File: config.mk
export PLATFORM = ihp-sg13g2
export DESIGN_NAME = ifetch_queue
export DESIGN_NICKNAME = d
export VERILOG_FILES = /design/src/rtl/ifq_pkg.sv /design/src/rtl/ifq_fifo.sv /design/src/rtl/ifetch_queue.sv
export SDC_FILE = /design/constraint.sdc
export NUM_CORES = 1
export LEC_CHECK = 0
export BUFFER_PORTS_ARGS = -buffer_cell sg13g2_buf_1
export CORE_MARGIN = 30
export CORE_UTILIZATION = 55
export CTS_CLUSTER_DIAMETER = 100
export CTS_CLUSTER_SIZE = 5
export DETAILED_ROUTE_END_ITERATION = 16
export GPL_ROUTABILITY_DRIVEN = 0
export GPL_TIMING_DRIVEN = 1
export PLACE_DENSITY = 0.85
export SETUP_SLACK_MARGIN = 0.02
export SYNTH_ARGS = -nofsm -noshare
export SYNTH_HDL_FRONTEND = slang
export SYNTH_SLANG_ARGS = --single-unit
File: constraint.sdc
create_clock -name clk -period 2.6 [get_ports clk]
set_input_delay 0.13 -clock clk [delete_from_list [all_inputs] [get_ports clk]]
set_output_delay 0.13 -clock clk [all_outputs]
set_load 0.02 [all_outputs]
File: src/rtl/ifq_pkg.sv
// Purpose: shared widths, reset PC, fetch entry type and FSM state codes for the fetch queue.
// Latency: none, definitions only.
// Backpressure: none, definitions only.
package ifq_pkg;

    localparam int PC_W    = 64;
    localparam int INSTR_W = 32;

    localparam logic [PC_W-1:0] RESET_PC = '0;

    typedef struct packed {
        logic [PC_W-1:0]    pc;
        logic [INSTR_W-1:0] instr;
    } fetch_entry_t;

    localparam logic [1:0] ST_IDLE  = 2'd0;
    localparam logic [1:0] ST_RUN   = 2'd1;
    localparam logic [1:0] ST_FLUSH = 2'd2;

endpackage

File: src/rtl/ifq_fifo.sv
// Purpose: generic synchronous FIFO, DEPTH entries of W bits, head visible combinationally.
// Latency: push to visible-at-head is 1 cycle; clear empties the FIFO on the next edge.
// Backpressure: none internally; the caller must not push when full or pop when empty.
module ifq_fifo #(
    parameter int DEPTH = 4,
    parameter int W     = 8
) (
    input  logic                     clk,
    input  logic                     reset_n,
    input  logic                     push,
    input  logic [W-1:0]             push_dat,
    input  logic                     pop,
    input  logic                     clear,
    output logic [W-1:0]             head_dat,
    output logic [$clog2(DEPTH):0]   count,
    output logic                     empty,
    output logic                     full
);
    localparam int AW = $clog2(DEPTH);

    logic [W-1:0]  mem [DEPTH];
    logic [AW:0]   wr_ptr;
    logic [AW:0]   rd_ptr;

    assign count    = wr_ptr - rd_ptr;
    assign empty    = (wr_ptr == rd_ptr);
    assign full     = (count == (AW+1)'(DEPTH));
    assign head_dat = mem[rd_ptr[AW-1:0]];

    // Pointers: clear wins over push/pop so a flush leaves nothing behind.
    always_ff @(posedge clk or negedge reset_n) begin
        if (!reset_n) begin
            wr_ptr <= '0;
            rd_ptr <= '0;
        end else if (clear) begin
            wr_ptr <= '0;
            rd_ptr <= '0;
        end else begin
            if (push) wr_ptr <= wr_ptr + (AW+1)'(1);
            if (pop)  rd_ptr <= rd_ptr + (AW+1)'(1);
        end
    end

    // Storage is data-only, so it carries no reset.
    always_ff @(posedge clk) begin
        if (push && !clear) mem[wr_ptr[AW-1:0]] <= push_dat;
    end

endmodule

File: src/rtl/ifetch_queue.sv
// Purpose: fetch front end owning the PC; issues word reads, queues {pc, instr} for the core, flushes on redirect.
// Latency: rsp->out_valid 1 cycle (0 when IFQ_BYPASS_EN is defined); redirect->next mem request 1 cycle.
// Backpressure: requests held off while inflight+queued reaches DEPTH; out_ready low fills the queue, never drops data.
module ifetch_queue
    import ifq_pkg::*;
#(
    parameter int DEPTH = 4
) (
    input  logic               clk,
    input  logic               reset_n,
    input  logic               redirect_valid,
    input  logic [PC_W-1:0]    redirect_pc,
    output logic               mem_req_valid,
    input  logic               mem_req_ready,
    output logic [PC_W-1:0]    mem_req_addr,
    input  logic               mem_rsp_valid,
    input  logic [INSTR_W-1:0] mem_rsp_data,
    output logic               out_valid,
    input  logic               out_ready,
    output logic [INSTR_W-1:0] out_instr,
    output logic [PC_W-1:0]    out_pc
);
    localparam int CNT_W = $clog2(DEPTH) + 1;

    logic [1:0]        state, state_nxt;
    logic [PC_W-1:0]   fetch_pc, fetch_pc_nxt;
    logic [PC_W-1:0]   rsp_pc, rsp_pc_nxt;
    logic [CNT_W-1:0]  inflight, inflight_nxt;
    logic [CNT_W-1:0]  discard, discard_nxt;
    logic [CNT_W-1:0]  count;
    logic [CNT_W:0]    occ;
    logic              fifo_empty, fifo_full;
    logic              req_acc, rsp_ok, rsp_keep, push, pop;
    fetch_entry_t      rsp_ent, head_ent, out_ent;

    // Credit: every outstanding request must have a guaranteed queue slot.
    assign occ           = {1'b0, inflight} + {1'b0, count};
    assign mem_req_valid = (state != ST_IDLE) && !redirect_valid && (occ < (CNT_W+1)'(DEPTH));
    assign mem_req_addr  = fetch_pc;
    assign req_acc       = mem_req_valid && mem_req_ready;

    // A response with nothing outstanding is a protocol error and is ignored.
    assign rsp_ok   = mem_rsp_valid && (inflight != '0);
    assign rsp_keep = rsp_ok && (discard == '0) && !redirect_valid;
    assign rsp_ent  = '{pc: rsp_pc, instr: mem_rsp_data};
    assign pop      = !fifo_empty && out_ready && !redirect_valid;

`ifdef IFQ_BYPASS_EN
    logic byp;
    assign byp       = rsp_keep && fifo_empty;
    assign out_valid = !fifo_empty || byp;
    assign out_ent   = !fifo_empty ? head_ent : (byp ? rsp_ent : '0);
    assign push      = rsp_keep && !(byp && out_ready);
`else
    assign out_valid = !fifo_empty;
    assign out_ent   = fifo_empty ? '0 : head_ent;
    assign push      = rsp_keep;
`endif

    assign out_pc    = out_ent.pc;
    assign out_instr = out_ent.instr;

    ifq_fifo #(
        .DEPTH (DEPTH),
        .W     ($bits(fetch_entry_t))
    ) u_fifo (
        .clk      (clk),
        .reset_n  (reset_n),
        .push     (push),
        .push_dat (rsp_ent),
        .pop      (pop),
        .clear    (redirect_valid),
        .head_dat (head_ent),
        .count    (count),
        .empty    (fifo_empty),
        .full     (fifo_full)
    );

    // Counter updates; a redirect restarts both PCs and marks all outstanding requests stale.
    always_comb begin
        fetch_pc_nxt = fetch_pc + PC_W'(req_acc);
        rsp_pc_nxt   = rsp_pc + PC_W'(rsp_keep);
        inflight_nxt = inflight + CNT_W'(req_acc) - CNT_W'(rsp_ok);
        discard_nxt  = discard;
        if (rsp_ok && (discard != '0)) discard_nxt = discard - CNT_W'(1);
        if (redirect_valid) begin
            fetch_pc_nxt = redirect_pc;
            rsp_pc_nxt   = redirect_pc;
            discard_nxt  = inflight_nxt;
        end
    end

    // FSM: FLUSH lasts exactly while stale responses remain to be dropped.
    always_comb begin
        state_nxt = state;
        case (state)
            ST_IDLE:  state_nxt = (discard_nxt != '0) ? ST_FLUSH : ST_RUN;
            ST_RUN:   if (redirect_valid && (discard_nxt != '0)) state_nxt = ST_FLUSH;
            ST_FLUSH: if (discard_nxt == '0) state_nxt = ST_RUN;
            default:  state_nxt = ST_IDLE;
        endcase
    end

    // State registers.
    always_ff @(posedge clk or negedge reset_n) begin
        if (!reset_n) begin
            state    <= ST_IDLE;
            fetch_pc <= RESET_PC;
            rsp_pc   <= RESET_PC;
            inflight <= '0;
            discard  <= '0;
        end else begin
            state    <= state_nxt;
            fetch_pc <= fetch_pc_nxt;
            rsp_pc   <= rsp_pc_nxt;
            inflight <= inflight_nxt;
            discard  <= discard_nxt;
        end
    end

    a_rsp_has_credit: assert property (@(posedge clk) disable iff (!reset_n)
        mem_rsp_valid |-> (inflight != '0));

    a_no_overflow: assert property (@(posedge clk) disable iff (!reset_n)
        push |-> (!fifo_full || pop));

endmodule

File: ihp-sg13g2_excerpts/config.mk
# Excerpt of ihp-sg13g2/config.mk
# A value set with ?= is a default, which the design's own settings replace.
export DONT_USE_CELLS += \
sg13g2_lgcp_1 \
sg13g2_sighold \
sg13g2_slgcp_1 \
sg13g2_dfrbp_2
export IO_PLACER_V ?= Metal2
export IO_PLACER_H ?= Metal3
export MIN_ROUTING_LAYER    ?= Metal2
export MAX_ROUTING_LAYER    ?= Metal5
File: ihp-sg13g2_excerpts/tech.lef
# Excerpt of ihp-sg13g2/lef/sg13g2_tech.lef
LAYER Metal1
  TYPE ROUTING ;
  DIRECTION HORIZONTAL ;
  PITCH 0.42 ;
  WIDTH 0.16 ;
END Metal1
LAYER Metal2
  TYPE ROUTING ;
  DIRECTION VERTICAL ;
  PITCH 0.48 ;
  WIDTH 0.20 ;
END Metal2
LAYER Metal3
  TYPE ROUTING ;
  DIRECTION HORIZONTAL ;
  PITCH 0.42 ;
  WIDTH 0.20 ;
END Metal3
LAYER Metal4
  TYPE ROUTING ;
  DIRECTION VERTICAL ;
  PITCH 0.48 ;
  WIDTH 0.20 ;
END Metal4
LAYER Metal5
  TYPE ROUTING ;
  DIRECTION HORIZONTAL ;
  PITCH 0.42 ;
  WIDTH 0.20 ;
END Metal5
# Excerpt of ihp-sg13g2/lef/sg13g2_stdcell.lef
SITE CoreSite
  CLASS CORE ;
  SIZE 0.48 BY 3.78 ;
END CoreSite
File: ihp-sg13g2_excerpts/setRC.tcl
# Excerpt of ihp-sg13g2/setRC.tcl
# kohm/um and pF/um, for estimates until the routed wires are extracted.
set_layer_rc -layer Metal2 -resistance 2.53519E-03 -capacitance 1.69121E-04
set_layer_rc -layer Metal3 -resistance 1.54329E-03 -capacitance 1.82832E-04
set_layer_rc -layer Metal4 -resistance 6.31424E-04 -capacitance 1.66454E-04
set_layer_rc -layer Metal5 -resistance 6.84051E-04 -capacitance 8.57431E-05
set_wire_rc -signal -resistance 2.07259E-03 -capacitance 1.73072E-04
set_wire_rc -clock -resistance 2.48603E-03 -capacitance 1.44812E-04
File: ihp-sg13g2_excerpts/cells.lib
/* Parts of the Liberty data used for synthesis and timing (excerpt, values as in the source).
   Cells: for some kinds of gate, the type with the most instances after synthesis of run 1. Some
   cells of the worst setup path after synthesis of run 1 are included. Some of that path's arcs
   have their delay table, with only the index points near the path's slews and loads. Where several
   tables fit an arc's edges, the slowest sets its delay; tables that set no delay on this path are
   left out. Further tables are examples, with their first few index points only. Other cells,
   attributes and tables are omitted. */
/* ihp-sg13g2/lib/sg13g2_stdcell_typ_1p20V_25C.lib */
library (sg13g2_stdcell_typ_1p20V_25C) {
  delay_model : table_lookup;
  capacitive_load_unit (1,pf);
  leakage_power_unit : "1pW";
  time_unit : "1ns";
  voltage_unit : "1V";
  nom_temperature : 25;
  nom_voltage : 1.2;
  operating_conditions (sg13g2_stdcell_typ_1p20V_25C) {
    process : 1;
    temperature : 25;
    voltage : 1.2;
  }
  power_lut_template (POWER_7x7ds1) {
    variable_1 : input_transition_time;
    variable_2 : total_output_net_capacitance;
  }
  lu_table_template (TIMING_DELAY_7x7ds1) {
    variable_1 : input_net_transition;
    variable_2 : total_output_net_capacitance;
  }
  power_lut_template (passive_POWER_7x1ds1) {
    variable_1 : input_transition_time;
  }
  cell (sg13g2_a221oi_1) {
    area : 14.5152;
    pin (Y) {
      direction : "output";
      function : "!((A1*A2)+(B1*B2)+C1)";
      max_capacitance : 0.3;
      timing () {
        related_pin : "C1";
        timing_sense : negative_unate;
        timing_type : combinational;
        when : "(!A1 * !A2 * B1 * !B2)";
        cell_rise (TIMING_DELAY_7x7ds1) {
          index_1 ("0.0186, 0.0966, 0.174");
          index_2 ("0.001, 0.0234");
          values ( \
            "0.0608354, 0.227885", \
            "0.0892334, 0.26018", \
            "0.109292, 0.292247" \
          );
        }
      }
    }
    pin (A1) {
      direction : "input";
      capacitance : 0.00296655;
    }
    pin (A2) {
      direction : "input";
      capacitance : 0.00300247;
    }
    pin (B1) {
      direction : "input";
      capacitance : 0.00292453;
    }
    pin (B2) {
      direction : "input";
      capacitance : 0.00302059;
    }
    pin (C1) {
      direction : "input";
      capacitance : 0.0028559;
    }
  }
  cell (sg13g2_and2_1) {
    area : 9.072;
    cell_leakage_power : 137.61;
    pin (X) {
      direction : "output";
      function : "(A*B)";
      max_capacitance : 0.3;
    }
    pin (A) {
      direction : "input";
      capacitance : 0.00254256;
    }
    pin (B) {
      direction : "input";
      capacitance : 0.00253612;
    }
  }
  cell (sg13g2_and3_1) {
    area : 12.7008;
    pin (X) {
      direction : "output";
      function : "(A*B*C)";
      max_capacitance : 0.3;
      timing () {
        related_pin : "C";
        timing_sense : positive_unate;
        timing_type : combinational;
        cell_rise (TIMING_DELAY_7x7ds1) {
          index_1 ("0.0186, 0.0966, 0.174");
          index_2 ("0.001, 0.0234");
          values ( \
            "0.102966, 0.178324", \
            "0.132, 0.208011", \
            "0.152779, 0.230248" \
          );
        }
      }
    }
    pin (A) {
      direction : "input";
      capacitance : 0.00253572;
    }
    pin (B) {
      direction : "input";
      capacitance : 0.00251441;
    }
    pin (C) {
      direction : "input";
      capacitance : 0.00252248;
    }
  }
  cell (sg13g2_buf_1) {
    area : 7.2576;
    cell_leakage_power : 110.317;
    pin (X) {
      direction : "output";
      function : "A";
      max_capacitance : 0.3;
    }
    pin (A) {
      direction : "input";
      capacitance : 0.00226339;
    }
  }
  cell (sg13g2_buf_2) {
    area : 9.072;
    pin (X) {
      direction : "output";
      function : "A";
      max_capacitance : 0.6;
      timing () {
        related_pin : "A";
        timing_sense : positive_unate;
        timing_type : combinational;
        cell_rise (TIMING_DELAY_7x7ds1) {
          index_1 ("0.0186, 0.0966");
          index_2 ("0.001, 0.0468");
          values ( \
            "0.0560683, 0.126202", \
            "0.0935084, 0.164723" \
          );
        }
      }
    }
    pin (A) {
      direction : "input";
      capacitance : 0.00261926;
    }
  }
  cell (sg13g2_dfrbpq_1) {
    area : 48.9888;
    cell_leakage_power : 510.516;
    pin (Q) {
      direction : "output";
      function : "IQ";
      max_capacitance : 0.3;
      timing () {
        related_pin : "CLK";
        timing_sense : non_unate;
        timing_type : rising_edge;
        cell_rise (TIMING_DELAY_7x7ds1) {
          index_1 ("0.0186, 0.0966, 0.174");
          index_2 ("0.0234, 0.039, 0.0648");
          values ( \
            "0.221556, 0.264872, 0.336742", \
            "0.259702, 0.303134, 0.374646", \
            "0.28525, 0.328671, 0.400172" \
          );
        }
      }
    }
    pin (CLK) {
      direction : "input";
      capacitance : 0.00276968;
      internal_power () {
        rise_power (passive_POWER_7x1ds1) {
          index_1 ("0.0186, 0.0966, 0.174");
          values ( \
            "0.0110468, 0.0106605, 0.0106869" \
          );
        }
      }
    }
    pin (D) {
      direction : "input";
      capacitance : 0.00141962;
    }
    pin (RESET_B) {
      direction : "input";
      capacitance : 0.00508666;
    }
    ff (IQ,IQN) {
      clear : "RESET_B'";
      clocked_on : "CLK";
      next_state : "D";
    }
  }
  cell (sg13g2_mux2_1) {
    area : 18.144;
    cell_leakage_power : 246.339;
    pin (X) {
      direction : "output";
      function : "(!S*A0)+(S*A1)";
      max_capacitance : 0.3;
      internal_power () {
        related_pin : "S";
        rise_power (POWER_7x7ds1) {
          index_1 ("0.0186, 0.0966");
          index_2 ("0.001, 0.0234, 0.039");
          values ( \
            "0.00907677, 0.00945737, 0.00948487", \
            "0.00898543, 0.00934673, 0.00940513" \
          );
        }
      }
    }
    pin (A0) {
      direction : "input";
      capacitance : 0.00278055;
    }
    pin (A1) {
      direction : "input";
      capacitance : 0.00288461;
    }
    pin (S) {
      direction : "input";
      capacitance : 0.00505031;
    }
  }
  cell (sg13g2_nor2_1) {
    area : 7.2576;
    cell_leakage_power : 82.9235;
    pin (Y) {
      direction : "output";
      function : "!(A+B)";
      max_capacitance : 0.3;
    }
    pin (A) {
      direction : "input";
      capacitance : 0.00304068;
    }
    pin (B) {
      direction : "input";
      capacitance : 0.00291906;
    }
  }
}
== The excerpt's cells in the synthesized netlist of run 1 ==
{| class="wikitable"
|+ Instances and area
! cell type !! count !! area (um2)
|-
| dfrbpq_1 || 526 || 25,768.1
|-
| mux2_1 || 427 || 7,747.5
|-
| buf_1 || 135 || 979.8
|-
| and2_1 || 120 || 1,088.6
|-
| nor2_1 || 81 || 587.9
|-
| buf_2 || 75 || 680.4
|-
| a221oi_1 || 30 || 435.5
|-
| and3_1 || 7 || 88.9
|-
| types not in the excerpt (28) || 685 || 10,126.0
|-
| all cells || 2,086 || 47,502.7
|}

== Slew, load and delay along the worst setup path after synthesis of run 1 ==
Ideal clock, no wire load.

* Path type: reg-to-reg
* Clock arrival at the launching flip-flop: 0.0000 ns

{| class="wikitable"
|+ Arc by arc
! cell type !! arc !! transitions !! slew at the input (ns) !! load capacitance (pF) !! cell delay (ns) !! output arrival (ns)
|-
| dfrbpq_1 || CLK -> Q || rise -> rise || 0.0000 || 0.0287 || 0.2272 || 0.2272
|-
| buf_8 || A -> X || rise -> rise || 0.1244 || 0.0143 || 0.1079 || 0.3350
|-
| and2_1 || A -> X || rise -> rise || 0.0259 || 0.0087 || 0.0930 || 0.4280
|-
| buf_8 || A -> X || rise -> rise || 0.0507 || 0.0149 || 0.0769 || 0.5050
|-
| and3_2 || C -> X || rise -> rise || 0.0226 || 0.0087 || 0.1415 || 0.6465
|-
| buf_8 || A -> X || rise -> rise || 0.0468 || 0.0142 || 0.0748 || 0.7212
|-
| and3_1 || C -> X || rise -> rise || 0.0221 || 0.0027 || 0.1098 || 0.8311
|-
| buf_2 || A -> X || rise -> rise || 0.0338 || 0.0092 || 0.0760 || 0.9071
|-
| nand4_1 || C -> Y || rise -> fall || 0.0315 || 0.0036 || 0.1037 || 1.0108
|-
| buf_4 || A -> X || fall -> fall || 0.0821 || 0.0279 || 0.1118 || 1.1226
|-
| buf_16 || A -> X || fall -> fall || 0.0378 || 0.0480 || 0.0806 || 1.2032
|-
| nor4_2 || C -> Y || fall -> rise || 0.0255 || 0.0165 || 0.1868 || 1.3901
|-
| mux2_1 || S -> X || rise -> fall || 0.1993 || 0.0028 || 0.2035 || 1.5935
|-
| a221oi_1 || C1 -> Y || fall -> rise || 0.0350 || 0.0014 || 0.0699 || 1.6634
|}

* Arrival time: 1.6634 ns
* Required time: 2.4618 ns
* Setup slack: 0.7984 ns

==> key figures, run 1 <==
Run status
  • Status: finished with violations
  • Failing checks: fanout limit

Floorplan
  • DIE HEIGHT: 354 um
  • Die area: 0.125 sq mm
  • Die Wd: 354 um
  • Core ar.: 0.0854 sq mm
  • Row count: 77
  • Tapcells: 0
  • Ports: 264
  • Starting density of the core: 55.6%

Clocking
  • Cts bufs inserted: 123
  • Clk buf depth: 3
  • Clock Tree Root: buf_16
  • H-tree lvl count: 4
  • CTS clk-pin slew, worst paths: 20 ps
  • Clock Latency Late Sink: 330 ps
  • CTS sink cnt: 526
  • Setup Buffers After CTS: 0
  • TritonCTS clock tree: done

Detailed routing
  • First-pass iteration count of the detailed router: 5
  • Vias per cell: 6.32
  • Metal4 wire length: 2.52 mm
  • Metal2 Wirelength: 49.4 mm
  • # DRC: 0
  • Aggregate routed wire length: 101 mm
  • Per-cell routed wire length: 34.6 um
  • Final ANT Viol Nets: 0
  • Metal3 routed WL: 48.8 mm
  • Drt initial violations: 1088
  • Vias: 18400

Placement
  • IO buf count: 263
  • Placed cells: 2717
  • Dpl hpwl: 75.4 mm

Layout
  • Final core occ: 68.7%
  • Nets: 3010
  • Post-Layout Cell Count: 2914
  • # diodes: 0
  • Synthesis-to-finish area growth: 23.4%
  • Layout cell share with drive strength beyond 1: 6.52%
  • Fill count: 3433
  • Area of the multi-input gates: 0.0191 sq mm
  • Flip-flop and latch area: 0.0258 sq mm

Pwr
  • Pwr per Cell Area: 495 mW/mm^2
  • Lkg Pwr: 2170 nW
  • Worst VDD drop: 7030 uV

GRT
  • Antenna violations before repair: 1
  • Vias in the first global route: 19600
  • First-pass GRT wire length: 151 mm
  • Total GRT Usage: 10.2%
  • GRT overflow: 0
  • Largest net degree at the start of global routing: 17

Timing
  • Final Hold Fails: 0
  • Actual slew at the worst max-slew pin: 477 ps
  • Max-fanout violation count: 1
  • Period utilisation layout: 92.8%
  • Final setup TNS: 0 ps
  • Normalized max-slew margin: 81.0%
  • Slew Viols, Final: 0
  • RSZ-0062 raised after global routing: yes
  • Min cycle time layout: 2410 ps
  • Clk_skew: 6.18 ps
  • Final setup viols: 0
  • Fmax achieved: 0.414 GHz

Min path
  • Hold path endpoint: rsp_pc[3]$_DFF_PN0_
  • Tightest Hold Check Type: primary input to flop
  • Hold Startpoint: redirect_pc[3]
  • Hold path cells: 3

Synth
  • Yosys warns: 1
  • Post-synth cell types: 36
  • Fraction of the yosys area taken by sequential cells: 54.2%
  • Mapped cell area: 0.0475 sq mm
  • #FFs+latches synth: 526
  • Area leader, netlist: dfrbpq_1
  • Top cell type's share of synthesized area: 54.2%
  • Mapped Avg Cell Area: 22.8 sq um
  • Mapped Cells: 2086
  • Main area contributors after synthesis: dfrbpq_1 54%, mux2_1 16%, mux4_1 7.7%

Worst setup path
  • Setup crit end kind: output port
  • Worst Path Class, Setup: flop to output port
  • Worst flop-to-flop path endpoint: rsp_pc[59]$_DFF_PN0_
  • Worst r2r src: rsp_pc[40]$_DFF_PN0_
  • CP required: 2470 ps
  • Critical path data arrival time: 2280 ps
  • R2R Setup Slk: 410 ps
  • R2R cell count: 8
  • CP Launch Type: flop
  • Crit-path max FO: 8

Job
  • Max Cap Violations: 0
## synth_stat cells (all sizes together)
cell    instances
a21o            4
a21oi          44
a221oi         30
a22oi           4
and2          120
and3           12
and4           29
buf           242
dfrbpq        526
inv            70
mux2          427
mux4           96
nand2          62
nand2b          8
nand3          38
nand3b          1
nand4          34
nor2           81
nor2b          22
nor3           57
nor4           41
o21ai          28
or2            15
or3             3
or4             8
tiehi           1
xnor2          51
xor2           32
## registers in the layout, summed over array words and instances, names as in the netlist
signal         count
discard            3
inflight           3
mem_req_addr      64
rsp_pc            64
state              2
u_fifo.mem       384
u_fifo.rd_ptr      3
u_fifo.wr_ptr      3
## metrics by stage
| stage | setup slack, ps | area (sq um) | hold slack (ps) | total power [mW] |
|---|---|---|---|---|
| CTS | 102 | 58600 | 1.87 | 29.1 |
| detailed placement | 470 | 51600 | 268 | 18.9 |
| finish | 187 | 58600 | 44.2 | 29.0 |
| global placement | 562 | 51600 | 269 | 18.7 |
| floorplan | 798 | 50300 | 227 | 17.3 |
| global route | 16.9 | 58600 | 2.11 | 29.9 |
## critical path, cell delays in order, from the launching register on
cell,delay [ps]
dfrbpq_1,230
buf_1,240
buf_1,240
buf_1,260
buf_1,280
buf_1,280
mux4_1,200
and2_1,90
buf_1,110
## logic make-up (layout without fill, tap and decap cells)
| group | count (synthesis) | after routing | synth area share, % |
|---|---|---|---|
| other | 1 | 384 | 0.0153 |
| buffers and inverters | 312 | 757 | 5.58 |
| xor gates and xnor gates | 83 | 83 | 2.54 |
| and+or+nand+nor | 531 | 531 | 11.1 |
| muxes | 523 | 523 | 24.0 |
| AOI/OAI and AO/OA | 110 | 110 | 2.49 |
| DFF | 526 | 526 | 54.2 |
## report_power, final
group	total (mW)	switching [mW]	internal, mW
logic	5.40	2.55	2.85
registers	13.5	0.705	12.8
clock network	10.1	2.89	7.20
## placed cells by master (no fill, tap or decap)
cell	n
nor4_1	19
and2_1	120
nor3_1	45
buf_1	470
a22oi_1	4
or4_1	8
dlygate4sd3_1	66
dfrbpq_1	526
nand2b_2	1
nand2b_1	7
nor2b_1	22
nand4_1	34
mux2_1	427
mux4_1	96
or3_1	3
a21o_1	4
xor2_1	32
a221oi_1	30
or2_1	15
and3_2	5
o21ai_1	28
nor3_2	12
and3_1	7
buf_4	3
nand2_1	62
buf_16	129
nand3_1	38
tiehi	384
xnor2_1	51
and4_1	29
inv_1	71
buf_8	3
buf_2	15
nor4_2	22
a21oi_1	44
nand3b_1	1
nor2_1	81
## area by class of cell
class                      instances  area share [%]
clock buffer                     130            10.0
clock inverter                     1         0.00929
inverter                          70           0.650
multi-input combinational       1247            32.6
sequential                       526            44.0
tie                              384            4.75
timing repair buffer             556            8.05
## how the worst max path moves through the flow
stage                                            start                          to  slack, ps  cells past startpoint
after floorplan             mem_req_addr[17]$_DFF_PN0_  mem_req_addr[44]$_DFF_PN0_        800                     13
after global placement            rsp_pc[41]$_DFF_PN0_        rsp_pc[62]$_DFF_PN0_        560                      8
after detailed placement         inflight[1]$_DFF_PN0_        rsp_pc[44]$_DFF_PN0_        470                      9
after CTS                 u_fifo.rd_ptr[0]$_DFFE_PN0P_                  out_pc[55]        100                      6
after global routing      u_fifo.rd_ptr[1]$_DFFE_PN0P_                  out_pc[32]         20                      8
final                     u_fifo.rd_ptr[1]$_DFFE_PN0P_                  out_pc[31]        190                      8
## layer usage
| layer | GRT usage (%) | vias up | part of all wire, % |
|---|---|---|---|
| Metal5 | 0 | - | 0.10 |
| Metal3 | 17.8 | 494 | 48 |
| Metal1 | - | 9167 | - |
| Metal4 | 0.0667 | 26 | 2.5 |
| Metal2 | 23.6 | 8727 | 49 |
## what timing repair did
action | 4_1_cts | 5_1_grt
endpoints found under the hold margin | 145 | 3
setup endpoints to repair | 0 | 4
resized for setup | 0 | 2
hold buffers | 64 | 2
No activity file was read; power rests on OpenSTA's default activity.
==> run 2, diff against run 1 <==
--- a/config.mk
+++ b/config.mk
@@ -6,14 +6,15 @@
 export NUM_CORES = 1
 export LEC_CHECK = 0
 export BUFFER_PORTS_ARGS = -buffer_cell sg13g2_buf_1
+export CORE_ASPECT_RATIO = 1.1
 export CORE_MARGIN = 30
-export CORE_UTILIZATION = 55
+export CORE_UTILIZATION = 53
 export CTS_CLUSTER_DIAMETER = 100
 export CTS_CLUSTER_SIZE = 5
 export DETAILED_ROUTE_END_ITERATION = 16
 export GPL_ROUTABILITY_DRIVEN = 0
 export GPL_TIMING_DRIVEN = 1
-export PLACE_DENSITY = 0.85
+export PLACE_DENSITY = 0.86
 export SETUP_SLACK_MARGIN = 0.02
 export SYNTH_ARGS = -nofsm -noshare
 export SYNTH_HDL_FRONTEND = slang
==> constraint.sdc (replaced) <==
create_clock -name clk -period 2.2 [get_ports clk]
set_input_delay 0.11 -clock clk [delete_from_list [all_inputs] [get_ports clk]]
set_output_delay 0.11 -clock clk [all_outputs]
set_load 0.02 [all_outputs]
==> run 2 against run 1 <==
The flow still finishes with violations (fanout limit). Die area increased by 3.2%. Non-clock buffer count grew 37. Sequential power is 19% higher. First-iteration DRC count rose by 6.9%. Power increased by 19%. Register-to-register slack got worse by 300 ps. Sequential share of layout area fell by 0.46 points. Worst hold slack improved by 10 ps. Flip-flop and latch count unchanged. Global-route usage rose by 0.059 points. Clock skew is 3.8 ps higher. Critical path type is now flop to flop.
==> key figures, run 2 (synthesis gave the netlist of run 1 again) <==
Detailed routing
  • Per-cell routed wire length: 35.2 um
  • # DRC: 0
  • Final ANT Viol Nets: 0
  • Drt initial violations: 1163
  • Metal4 wire length: 2.80 mm
  • First-pass iteration count of the detailed router: 5
  • Aggregate routed wire length: 104 mm
  • Metal2 Wirelength: 52.8 mm
  • Vias per cell: 6.35
  • Metal3 routed WL: 48.4 mm
  • Vias: 18700

Clocking
  • H-tree lvl count: 4
  • Clock Tree Root: buf_16
  • TritonCTS clock tree: done
  • Cts bufs inserted: 123
  • CTS sink cnt: 526
  • Clk buf depth: 3
  • Clock Latency Late Sink: 340 ps
  • CTS clk-pin slew, worst paths: 20 ps

Floorplan
  • Tapcells: 0
  • DIE HEIGHT: 374 um
  • Die area: 0.129 sq mm
  • Ports: 264
  • Die Wd: 345 um
  • Core ar.: 0.0895 sq mm
  • Row count: 83
  • Starting density of the core: 53.1%

Layout
  • Max reg flops: 384
  • Most frequent cells in the layout: 526 x dfrbpq_1, 449 x buf_1, 427 x mux2_1
  • Commonest non-fill, non-tap cell in the layout: dfrbpq_1
  • Flip-flop and latch area: 0.0258 sq mm
  • Final core occ: 66.2%
  • # diodes: 0
  • Nets: 3047
  • Synthesis-to-finish area growth: 24.7%
  • Fill count: 3656
  • Area of the multi-input gates: 0.0191 sq mm
  • Layout cell share with drive strength beyond 1: 7.76%
  • Post-Layout Cell Count: 2951

Worst setup path
  • Setup crit end kind: flop
  • CP required: 2420 ps
  • Worst r2r src: rsp_pc[4]$_DFF_PN0_
  • R2R Setup Slk: 110 ps
  • CP Launch Type: flop
  • Crit-path max FO: 7
  • Worst Path Class, Setup: flop to flop
  • Critical path data arrival time: 2310 ps
  • Worst flop-to-flop path endpoint: rsp_pc[31]$_DFF_PN0_
  • R2R cell count: 11

Timing
  • Final Hold Fails: 0
  • Slack of the critical path: 111 ps
  • RSZ-0062 raised after global routing: no
  • Hold_ws: 54.2 ps
  • Final setup TNS: 0 ps
  • Normalized max-slew margin: 81.6%
  • Max-fanout violation count: 1
  • Fmax achieved: 0.479 GHz
  • Period utilisation layout: 95.0%
  • Slew Viols, Final: 0
  • Clk_skew: 10.0 ps
  • Actual slew at the worst max-slew pin: 462 ps
  • Final setup viols: 0
  • Min cycle time layout: 2090 ps

Pwr
  • Lkg Pwr: 2420 nW
  • Pwr per Cell Area: 583 mW/mm^2
  • Worst VDD drop: 12500 uV

Min path
  • Tightest Hold Check Type: primary input to flop
  • Hold Startpoint: redirect_pc[3]
  • Hold path endpoint: rsp_pc[3]$_DFF_PN0_
  • Hold path cells: 3

GRT
  • GRT overflow: 0
  • Vias in the first global route: 19700
  • Largest net degree at the start of global routing: 17
  • First-pass GRT wire length: 154 mm
  • Antenna violations before repair: 0
  • Total GRT Usage: 10.3%

Run status
  • Failing checks: fanout limit
  • Status: finished with violations

Placement
  • Setup WS pre-CTS: 40.0 ps
  • IO buf count: 263
  • Dpl hpwl: 75.6 mm
  • Placed cells: 2726

Job
  • Max Cap Violations: 0
==> run 2: cell count changes in the layout (fill, tap and decap cells not counted), sizes merged <==
cell / before / now
dlygate4sd3: 66 / 87
buf: 620 / 636
==> run 2: repair_timing <==
item	in CTS	in global routing
resized for setup	7	8
setup buffers	1	6
hold buffers	86	1
setup endpoints to repair	34	44
endpoints found under the hold margin	215	1
pin swaps	1	4
==> run 2: worst max-delay path by stage <==
| stage | slack [ps] | cells after the start | to | start |
|---|---|---|---|---|
| final | 110 | 11 | rsp_pc[31]$_DFF_PN0_ | rsp_pc[4]$_DFF_PN0_ |
| after global routing | 30 | 6 | out_pc[7] | u_fifo.rd_ptr[0]$_DFFE_PN0P_ |
| after CTS | 10 | 6 | out_pc[46] | u_fifo.rd_ptr[0]$_DFFE_PN0P_ |
| after detailed placement | 40 | 9 | rsp_pc[52]$_DFF_PN0_ | rsp_pc[4]$_DFF_PN0_ |
| after global placement | 160 | 9 | rsp_pc[52]$_DFF_PN0_ | rsp_pc[4]$_DFF_PN0_ |
| after floorplan | 400 | 13 | mem_req_addr[44]$_DFF_PN0_ | mem_req_addr[17]$_DFF_PN0_ |
==> run 2: layout make-up <==
| cell class | instances | share of cell area, % |
|---|---|---|
| clock buffer | 130 | 9.92 |
| clock inverter | 1 | 0.00919 |
| inverter | 70 | 0.643 |
| multi-input combinational | 1247 | 32.2 |
| sequential | 526 | 43.5 |
| tie | 384 | 4.71 |
| timing repair buffer | 593 | 8.98 |
==> run 2: metal layers <==
layer	GRT usage (%)	vias up	share of wire, %
Metal1	-	9253	-
Metal2	24.5	8965	51
Metal3	17.1	504	47
Metal4	0.373	6	2.7
Metal5	0	-	0.018
==> run 2: critical path, stage by stage, from the launching register on <==
cell      delay (ps)
dfrbpq_1         250
and4_1           240
nand3_1          210
nor4_2           150
buf_2            130
buf_2            110
buf_1            100
nand4_1          120
buf_1            180
nor3_1           190
xor2_1           170
mux2_1           120
==> run 2: per-stage QoR <==
step	total power, mW	area (sq um)
floorplan	20.5	50300
finish	34.5	59200
global placement	22.2	51800
global route	35.5	59200
detailed placement	22.4	51800
CTS	34.5	59100
==> run 2: where the power goes <==
part	internal, mW	switching, mW	total [mW]
sequential	15.2	0.827	16.0
combinational	3.42	3.11	6.54
clock	8.51	3.49	12.0
total	27.1	7.43	34.5
